`config.mk`:
```
export PLATFORM = ihp-sg13g2
export DESIGN_NAME = sdp_ram_fifo_ctrl
export DESIGN_NICKNAME = d
export VERILOG_FILES = /design/src/rtl/sdp_ram_fifo_ctrl.sv
export SDC_FILE = /design/constraint.sdc
export NUM_CORES = 1
export LEC_CHECK = 0
export BUFFER_PORTS_ARGS = -buffer_cell sg13g2_buf_4
export CAP_MARGIN = 25
export CORE_ASPECT_RATIO = 2
export CORE_MARGIN = 35
export CORE_UTILIZATION = 25
export CTS_BUF_LIST = sg13g2_buf_8
export DETAILED_ROUTE_END_ITERATION = 10
export GPL_ROUTABILITY_DRIVEN = 1
export PLACE_DENSITY = 0.48
export RECOVER_POWER = 50
export SLEW_MARGIN = 20
export SYNTH_ARGS = -nofsm -noshare
export SYNTH_HDL_FRONTEND = slang
export SYNTH_SLANG_ARGS = --single-unit
export TNS_END_PERCENT = 30
```
`constraint.sdc`:
```
create_clock -name clk -period 2.48 [get_ports clk]
set_clock_uncertainty 0.1 [all_clocks]
set_input_delay 0.496 -clock clk [delete_from_list [all_inputs] [get_ports clk]]
set_output_delay 0.496 -clock clk [all_outputs]
set_load 0.005 [all_outputs]
```
`src/rtl/sdp_ram_fifo_ctrl.sv`:
```
// sdp_ram_fifo_ctrl
//  Single-clock FIFO controller around an external simple-dual-port block RAM.
//  Writes go straight to RAM port A; reads are issued on port B and their data is
//  collected into a small register buffer that presents a registered valid/ready
//  output stream. The buffer holds enough entries to cover the RAM read latency, so
//  one word per cycle is sustained even when the consumer stalls intermittently.
//
//  Ports
//   clk, rst            clock and synchronous active-high reset
//   s_data/s_valid/s_ready   write stream (transfer on s_valid & s_ready)
//   m_data/m_valid/m_ready   read stream  (transfer on m_valid & m_ready)
//   count               words held: RAM + reads in flight + output buffer
//   ram_addra/ram_dina/ram_wea            RAM write port A
//   ram_addrb/ram_enb/ram_regceb/ram_rstb RAM read port B controls
//   ram_doutb           RAM read data
module sdp_ram_fifo_ctrl #(
    parameter int DATA_WIDTH  = 36,
    parameter int DEPTH       = 512,
    parameter int RAM_LATENCY = 2,
    localparam int AW         = $clog2(DEPTH),
    localparam int OBUF_DEPTH = RAM_LATENCY + 2,
    localparam int CW         = $clog2(DEPTH + OBUF_DEPTH + 1)
) (
    input  logic                  clk,
    input  logic                  rst,
    input  logic [DATA_WIDTH-1:0] s_data,
    input  logic                  s_valid,
    output logic                  s_ready,
    output logic [DATA_WIDTH-1:0] m_data,
    output logic                  m_valid,
    input  logic                  m_ready,
    output logic [CW-1:0]         count,
    output logic [AW-1:0]         ram_addra,
    output logic [DATA_WIDTH-1:0] ram_dina,
    output logic                  ram_wea,
    output logic [AW-1:0]         ram_addrb,
    output logic                  ram_enb,
    output logic                  ram_regceb,
    output logic                  ram_rstb,
    input  logic [DATA_WIDTH-1:0] ram_doutb
);

    localparam int OW = $clog2(OBUF_DEPTH + 1);

    logic [AW:0]             wr_ptr_q, wr_ptr_d;
    logic [AW:0]             rd_ptr_q, rd_ptr_d;
    logic [OW-1:0]           credits_q, credits_d;
    logic [OW-1:0]           ocnt_q, ocnt_d;
    logic [RAM_LATENCY-1:0]  vpipe_q, vpipe_d;
    logic [CW-1:0]           count_q, count_d;
    logic [DATA_WIDTH-1:0]   obuf_q [OBUF_DEPTH];
    logic [DATA_WIDTH-1:0]   obuf_d [OBUF_DEPTH];

    logic [AW:0]   fill;
    logic          ram_full;
    logic          wr_en;
    logic          rd_en;
    logic          pop;
    logic          push;
    logic [OW-1:0] push_idx;

    // Handshakes and read issue. Read issue looks only at registered state so the
    // consumer's m_ready never reaches the RAM enable. Credits count every word that
    // has been issued but not yet popped, which bounds the buffer occupancy.
    always_comb begin
        fill     = wr_ptr_q - rd_ptr_q;
        ram_full = (fill == (AW+1)'(DEPTH));
        s_ready  = !rst && !ram_full;
        wr_en    = s_valid && s_ready;
        rd_en    = !rst && (rd_ptr_q != wr_ptr_q) && (credits_q < OW'(OBUF_DEPTH));
        m_valid  = !rst && (ocnt_q != '0);
        pop      = m_valid && m_ready;
        push     = vpipe_q[RAM_LATENCY-1];
    end

    // Next-state for pointers, credits, the read-valid pipe and the word count.
    always_comb begin
        wr_ptr_d  = wr_ptr_q + (AW+1)'(wr_en);
        rd_ptr_d  = rd_ptr_q + (AW+1)'(rd_en);
        credits_d = credits_q + OW'(rd_en) - OW'(pop);
        count_d   = count_q + CW'(wr_en) - CW'(pop);
        vpipe_d   = (vpipe_q << 1) | RAM_LATENCY'(rd_en);
    end

    // Output buffer as a shift-down register FIFO: entry 0 is always the head, so
    // m_data comes straight from a flop. An arriving word lands behind the last
    // valid entry, accounting for a pop in the same cycle.
    always_comb begin
        obuf_d   = obuf_q;
        push_idx = ocnt_q - OW'(pop);
        if (pop) begin
            for (int i = 0; i < OBUF_DEPTH - 1; i++) begin
                obuf_d[i] = obuf_q[i+1];
            end
        end
        for (int i = 0; i < OBUF_DEPTH; i++) begin
            if (push && (push_idx == OW'(i))) begin
                obuf_d[i] = ram_doutb;
            end
        end
        ocnt_d = ocnt_q + OW'(push) - OW'(pop);
    end

    // State registers. Reset also clears the read-valid pipe so data from reads
    // issued before reset is never captured.
    always_ff @(posedge clk) begin
        if (rst) begin
            wr_ptr_q  <= '0;
            rd_ptr_q  <= '0;
            credits_q <= '0;
            ocnt_q    <= '0;
            vpipe_q   <= '0;
            count_q   <= '0;
            for (int i = 0; i < OBUF_DEPTH; i++) begin
                obuf_q[i] <= '0;
            end
        end else begin
            wr_ptr_q  <= wr_ptr_d;
            rd_ptr_q  <= rd_ptr_d;
            credits_q <= credits_d;
            ocnt_q    <= ocnt_d;
            vpipe_q   <= vpipe_d;
            count_q   <= count_d;
            obuf_q    <= obuf_d;
        end
    end

    assign m_data    = obuf_q[0];
    assign count     = count_q;
    assign ram_wea   = wr_en;
    assign ram_addra = wr_ptr_q[AW-1:0];
    assign ram_dina  = s_data;
    assign ram_enb   = rd_en;
    assign ram_addrb = rd_ptr_q[AW-1:0];
    // With an output register, the RAM's internal latch holds the word one cycle
    // after issue; that is when the output register must load it.
    assign ram_regceb = (RAM_LATENCY == 2) ? (!rst && vpipe_q[0]) : 1'b0;
    assign ram_rstb   = rst;

endmodule

```
==> reports/metrics.yaml, run 1 <==
status:
  outcome: "complete, but fails checks"
  violations: "max-fanout violations"
clock_network:
  ctsHtreeMaxLevel: 5
  tritoncts_num_sinks: 182
  worst_setup_hold_path_clk_slew_ns: 0.03
  clockBufferDepth: 3
  clock_latency_ns: 0.32
  cts_hold_repair.buffers: 0
  numCtsBuffers: 49
  cts_tree: "done"
  cts_root_buffer: "sg13g2_buf_8"
grt:
  gr-total-overflow: 0
  first_global_vias: 9075
  grt_pass1_wl_um: 64200
  grt_max_degree: 17
  grtUsageTotal_pct: 4.65
  grt_antenna_before_repair: 0
placement:
  gp_routability_congestion: 0.490
  dp_area_um2: 21100
  dp_hpwl_um: 32800
  input_output_buffers: 109
  placed_cells: 1553
  dpl_worst_slack_ns: 0.166
floorplanning:
  io_pins: 182
  design.die.area_um2: 120000
  die-width_um: 263
  die_height_um: 456
  floorplan.rows: 101
  start_util_pct: 25.3
  taps: 0
  core_area_um2: 73500
drt:
  via_per_inst: 5.47
  antenna_violating_nets_post_route: 0
  number_of_design_rule_violations_left_by_the_first_detailed_router_iteration: 351
  wirelength_um: 42400
  routed-via-count: 8930
  post_drt_wl_per_cell_um: 26.0
  remaining_routing_drc_violations: 0
  drt_pre_antenna_iters: 4
yosys:
  synth_top_flop_cell: "sg13g2_dfrbpq_1"
  syn-cell-area_um2: 18600
  post_synth_main_area_contributors: "sg13g2_dfrbpq_1, sg13g2_nand2_1, sg13g2_a21oi_1"
  synth.most_common_cell: "sg13g2_nand2_1"
  syn_inst: 1318
  synthesis.yosys.warnings: 1
  post-synth-top-area-cell: "sg13g2_dfrbpq_1"
  synth_top_cell_area_share_pct: 47.9
  yosys-top-cells-count: "sg13g2_nand2_1, sg13g2_a21oi_1, sg13g2_dfrbpq_1, sg13g2_buf_1, sg13g2_nor2_1"
  netlist-cell-type-count: 42
  ys_ff_latch: 182
  yosysSeqAreaShare_pct: 47.9
  synth_area_per_cell_um2: 14.1
sta:
  final-hold-violation-count: 0
  max-slew-margin-rel_pct: 85.4
  setup_repair_after_global_routing_missed_its_margin: "true"
  slew_viol_final: 0
  fanout_violations: 1
  final_worst_setup_slack_ns: 0.0423
  hold_slack_ns: 0.184
  setup_tns_ns: 0
  fin_crit_sh_pct: 98.3
  timing.final.crit_period_ns: 2.44
  worstMarginPinSlew_ns: 0.365
  achievable-frequency_mhz: 410
  setup_viol: 0
final_layout:
  utilization_pct: 30.6
  finish.net_count: 1702
  post_layout_nonfiller_instances: 1634
  antenna_cells_inserted: 0
  filler_cell_count: 5065
  drive_above_1_share_pct: 10.6
  layout-area-overhead-vs-synth_pct: 20.7
  fin_area_um2: 22500
critical_path:
  critical_path_peak_fanout: 7
  timing_worst_setup_path_type: "reg2out"
  cp.arrival_ns: 1.84
  start_kind: "flip-flop"
  critical_path.endpoint_type: "primary output"
  crit_required_ns: 1.88
hold_path:
  holdCritPathClass: "reg2reg"
power_and_ir_drop:
  power.density_nw_per_um2: 374
  total_power_mw: 8.39
  peak_ir_drop_on_the_vdd_network_mv: 11.9
  leakage_nw: 3250
run:
  max_cap_viol_count: 0
worst paths after layout:
path | start | to | slack [ns] | depth (start not counted)
max | rd_ptr_q[6] | ram_wea | 0.04 | 11
min | vpipe_q[0] | vpipe_q[1] | 0.18 | 1
max reg2reg | rd_ptr_q[6] | count[8] | 0.35 | 12
min reg2reg | vpipe_q[0] | vpipe_q[1] | 0.18 | 1
what timing repair did:
action,in CTS,in global routing
resized for setup,17,9
pin swaps,8,9
endpoints found under the setup margin,2,3
setup buffers,12,10
where the power goes:
| part | switching [mW] | internal [mW] | total (mW) |
|---|---|---|---|
| Sequential | 0.134 | 4.37 | 4.51 |
| Clock | 0.913 | 1.46 | 2.38 |
| Combinational | 0.880 | 0.627 | 1.51 |
| Total | 1.93 | 6.46 | 8.39 |
cells in the final DEF (no fill, tap or decap), types with 14 or more instances in the layout:
master,n
sg13g2_tiehi,182
sg13g2_inv_1,24
sg13g2_nand2_1,308
sg13g2_buf_1,155
sg13g2_xnor2_1,14
sg13g2_buf_8,55
sg13g2_dfrbpq_1,172
sg13g2_nand3_1,61
sg13g2_nor2b_1,16
sg13g2_buf_4,70
sg13g2_a21oi_1,201
sg13g2_o21ai_1,53
sg13g2_nor2_1,144
sg13g2_nand2b_1,19
sg13g2_dlygate4sd2_1,31
routing by layer:
metal | wire, µm | share of wire (%) | GRT usage [%] | up-vias
Metal5 | 0 | 0 | 0 | -
Metal4 | 540 | 1.3 | 0.0246 | 0
Metal1 | - | - | - | 4831
Metal3 | 18000 | 43 | 7.18 | 121
Metal2 | 23800 | 56 | 11.8 | 3978
critical path, cell delays in order (launching register included):
cell,delay (ns)
sg13g2_dfrbpq_2,0.22
sg13g2_xnor2_1,0.11
sg13g2_nand3_1,0.12
sg13g2_buf_4,0.11
sg13g2_nor4_2,0.17
sg13g2_nor3_2,0.08
sg13g2_a221oi_1,0.20
sg13g2_nand4_1,0.21
sg13g2_buf_2,0.13
sg13g2_nand2_2,0.05
sg13g2_inv_4,0.04
sg13g2_buf_4,0.07
flip-flops by register name (all words and copies together), names as in the netlist:
name       flops
credits_q      3
rd_ptr_q      10
m_data        36
obuf_q       108
ocnt_q         3
count         10
wr_ptr_q      10
vpipe_q        2
area by class of cell:
type                    count  area (µm²)  share of cell area [%]
repair buffers            272        2860                    12.7
tie cells                 182        1320                    5.88
clock buffers              49        1160                    5.15
flip-flops and latches    182        8930                    39.8
inverters                  17         102                   0.453
clock inverters            10        54.4                   0.242
multi-input cells         922        8030                    35.7
cell families (layout without fill, tap and decap cells):
group                     count (synthesis)  after routing  share of synthesized area, %
other                                     1            182                        0.0390
muxes                                     8              8                         0.800
buffers and inverters                   213            348                          9.14
DFF                                     182            182                          47.9
xor gates and xnor gates                 24             24                          1.87
and+or+nand+nor                         624            624                          27.0
AOI/OAI and AO/OA                       266            266                          13.2
(Power assumes the default switching activity.)
==> run 2: changes to the inputs <==
--- a/config.mk
+++ b/config.mk
@@ -5,6 +5,7 @@
 export SDC_FILE = /design/constraint.sdc
 export NUM_CORES = 1
 export LEC_CHECK = 0
+export ABC_AREA = 1
 export BUFFER_PORTS_ARGS = -buffer_cell sg13g2_buf_4
 export CAP_MARGIN = 25
 export CORE_ASPECT_RATIO = 2
==> reports/metrics.yaml, run 2 <==
status:
  outcome: "complete, but fails checks"  # unchanged
  violations: "max-fanout violations"  # unchanged
floorplanning:
  core_area_um2: 69500  # was 73,500 µm²
  io_pins: 182  # unchanged
  design.die.area_um2: 115000  # was 120,000 µm²
  floorplan.rows: 98  # was 101
  die_height_um: 446  # was 456 µm
  die-width_um: 258  # was 263 µm
  start_util_pct: 25.4  # was 25.3%
  taps: 0  # unchanged
power_and_ir_drop:
  total_power_mw: 8.95  # was 8.39 mW
  peak_ir_drop_on_the_vdd_network_mv: 6.08  # was 11.9 mV
  leakage_nw: 3060  # was 3250 nW
  power.density_nw_per_um2: 413  # was 374 nW/µm²
yosys:
  synth_top_cell_area_share_pct: 50.4  # was 47.9%
  synth_top_flop_cell: "sg13g2_dfrbpq_1"  # unchanged
  netlist-cell-type-count: 31  # was 42
  post-synth-top-area-cell: "sg13g2_dfrbpq_1"  # unchanged
  syn-cell-area_um2: 17700  # was 18,600 µm²
  synth.most_common_cell: "sg13g2_o21ai_1"  # was sg13g2_nand2_1
  yosysSeqAreaShare_pct: 50.4  # was 47.9%
  post_synth_main_area_contributors: "sg13g2_dfrbpq_1, sg13g2_o21ai_1, sg13g2_a21oi_1"  # was sg13g2_dfrbpq_1, sg13g2_nand2_1, sg13g2_a21oi_1
  syn_inst: 1203  # was 1,318
  yosys-top-cells-count: "sg13g2_o21ai_1, sg13g2_dfrbpq_1, sg13g2_buf_1, sg13g2_a21oi_1, sg13g2_inv_1"  # was sg13g2_nand2_1, sg13g2_a21oi_1, sg13g2_dfrbpq_1, sg13g2_buf_1, sg13g2_nor2_1
  ys_ff_latch: 182  # unchanged
  synth_area_per_cell_um2: 14.7  # was 14.1 µm²
  synthesis.yosys.warnings: 1  # unchanged
drt:
  remaining_routing_drc_violations: 0  # unchanged
  drt_pre_antenna_iters: 5  # was 4
  routed-via-count: 8026  # was 8,930
  wirelength_um: 38200  # was 42,400 µm
  number_of_design_rule_violations_left_by_the_first_detailed_router_iteration: 289  # was 351
  post_drt_wl_per_cell_um: 25.0  # was 26.0 µm
  antenna_violating_nets_post_route: 0  # unchanged
  via_per_inst: 5.25  # was 5.47
placement:
  gp_routability_congestion: 0.505  # was 0.490
  input_output_buffers: 109  # unchanged
  placed_cells: 1451  # was 1,553
  dp_hpwl_um: 30400  # was 32,800 µm
  dp_area_um2: 20300  # was 21,100 µm²
final_layout:
  fin_area_um2: 21700  # was 22,500 µm²
  largest_reg_flops: 108  # unchanged
  finish.net_count: 1596  # was 1,702
  post_layout_nonfiller_instances: 1528  # was 1,634
  layout-area-overhead-vs-synth_pct: 22.8  # was 20.7%
  most-common-layout-cells: "sg13g2_o21ai_1, sg13g2_tiehi, sg13g2_dfrbpq_1"  # was sg13g2_nand2_1, sg13g2_a21oi_1, sg13g2_tiehi
  top_register: "obuf_q"  # unchanged
  filler_cell_count: 4753  # was 5,065
  antenna_cells_inserted: 0  # unchanged
  final_common_cell: "sg13g2_o21ai_1"  # was sg13g2_nand2_1
  utilization_pct: 31.2  # was 30.6%
  drive_above_1_share_pct: 13.1  # was 10.6%
clock_network:
  clock_latency_ns: 0.32  # about the same
  cts_tree: "done"  # unchanged
  numCtsBuffers: 49  # unchanged
  tritoncts_num_sinks: 182  # unchanged
  ctsHtreeMaxLevel: 5  # unchanged
  cts_hold_repair.buffers: 0  # unchanged
  cts_root_buffer: "sg13g2_buf_8"  # unchanged
  clockBufferDepth: 3  # unchanged
  worst_setup_hold_path_clk_slew_ns: 0.03  # about the same
sta:
  setup_repair_after_global_routing_missed_its_margin: "true"  # unchanged
  timing.final.crit_period_ns: 2.42  # was 2.44 ns
  final-hold-violation-count: 0  # unchanged
  achievable-frequency_mhz: 413  # was 410 MHz
  fanout_violations: 1  # unchanged
  worstMarginPinSlew_ns: 0.268  # was 0.365 ns
  setup_tns_ns: 0  # unchanged
  fin_crit_sh_pct: 97.7  # was 98.3%
  setup_viol: 0  # unchanged
  max-slew-margin-rel_pct: 89.3  # was 85.4%
  slew_viol_final: 0  # unchanged
critical_path:
  cp.arrival_ns: 2.53  # was 1.84 ns
  crit_path_frequent_cell: "sg13g2_nand2_2"  # was sg13g2_buf_4
  slowest_delay_ns: 0.21  # was 0.22 ns
  start_kind: "flip-flop"  # unchanged
  r2r-end: "count[9]"  # was count[8]
  r2r_setup_slack_ns: 0.06  # was 0.35 ns
  slowest_stage: "sg13g2_dfrbpq_2"  # unchanged
  rr_worst_depth: 30  # was 12
  critical_path.endpoint_type: "flip-flop"  # was primary output
  critical_path_peak_fanout: 4  # was 7
  timing_worst_setup_path_type: "reg2reg"  # was reg2out
  r2r-start: "rd_ptr_q[0]"  # was rd_ptr_q[6]
  crit_required_ns: 2.58  # was 1.88 ns
grt:
  grt_antenna_before_repair: 0  # unchanged
  first_global_vias: 8124  # was 9,075
  gr-total-overflow: 0  # unchanged
  grt_max_degree: 17  # unchanged
  grt_pass1_wl_um: 57200  # was 64,200 µm
  grtUsageTotal_pct: 4.44  # was 4.65%
hold_path:
  cell_depth_of_the_worst_hold_path: 2  # was 1
  worst_hold_path.endpoint: "obuf_q[5]"  # was vpipe_q[1]
  worst_hold_startpoint: "obuf_q[5]"  # was vpipe_q[0]
  holdCritPathClass: "reg2reg"  # unchanged
run:
  max_cap_viol_count: 0  # unchanged
run 2: changes by cell type in the layout (fill, tap and decap cells not counted), sizes merged, moves of 6 or more:
cell	previous run	this run
nand3	61	15
buf	290	272
nor2b	21	9
mux2	8	30
a21o	4	21
and2	10	4
nand4	10	2
o21ai	53	212
inv	27	160
a21oi	202	156
nor3	15	26
nand2	310	115
nor2	145	75
nand2b	21	8
run 2: what timing repair did:
action	4_1_cts	5_1_grt
resized for setup	3	17
setup buffers	1	18
pin swaps	0	18
setup endpoints to repair	2	16
run 2: logic make-up after synthesis:
kind of cell | Yosys count | share of synthesized area (%)
muxes | 30 | 3.08
and+or+nand+nor | 259 | 12.3
xor gates and xnor gates | 25 | 2.05
DFF | 182 | 50.4
AOI/OAI and AO/OA | 392 | 20.7
buffers and inverters | 314 | 11.4
other | 1 | 0.0411
run 2: cell type report:
class	instances	area, µm²	area share, %
Sequential cell	182	8930	41.1
Multi-Input combinational cell	706	6780	31.2
Timing Repair Buffer	249	2640	12.2
Tie cell	182	1320	6.09
Clock buffer	49	1160	5.33
Inverter	150	826	3.80
Clock inverter	10	54.4	0.251
run 2: report_power, final:
part | internal [mW] | switching (mW)
combinational | 0.836 | 1.04
clock | 1.46 | 0.888
sequential | 4.55 | 0.172
run 2: worst max-delay path by stage:
| stage | from | to | slack (ns) | depth (start not counted) |
|---|---|---|---|---|
| after global placement | rd_ptr_q[1] | wr_ptr_q[9] | 0.04 | 28 |
| after floorplan | rd_ptr_q[2] | wr_ptr_q[9] | 0.39 | 27 |
| after CTS | wr_ptr_q[1] | ram_wea | 0.003 | 17 |
| after global routing | rd_ptr_q[2] | count[9] | -0.20 | 26 |
| final | rd_ptr_q[0] | count[9] | 0.06 | 30 |
| after detailed placement | rd_ptr_q[0] | wr_ptr_q[9] | -0.01 | 28 |
run 2: per-layer routing:
metal / vias to the layer above / wire length, µm / GRT usage (%) / part of all wire [%]
Metal5: - / 0 / 0 / 0
Metal4: 0 / 267 / 0.0260 / 0.70
Metal3: 84 / 15800 / 6.71 / 41
Metal2: 3481 / 22100 / 11.5 / 58
Metal1: 4461 / - / - / -
run 2: per-stage QoR:
step                hold WS [ns]  worst slack, ns
global route               0.202           -0.205
finish                     0.190           0.0568
detailed placement         0.187          -0.0102
global placement           0.183           0.0410
CTS                        0.195          0.00262
floorplan                  0.155            0.394
run 2: worst max-delay path: cells and delay by family (launching register included):
| kind | cells | cell delay (ns) |
|---|---|---|
| flip-flops | 1 | 0.21 |
| buffers and inverters | 4 | 0.31 |
| AND/OR/NAND/NOR | 26 | 1.72 |
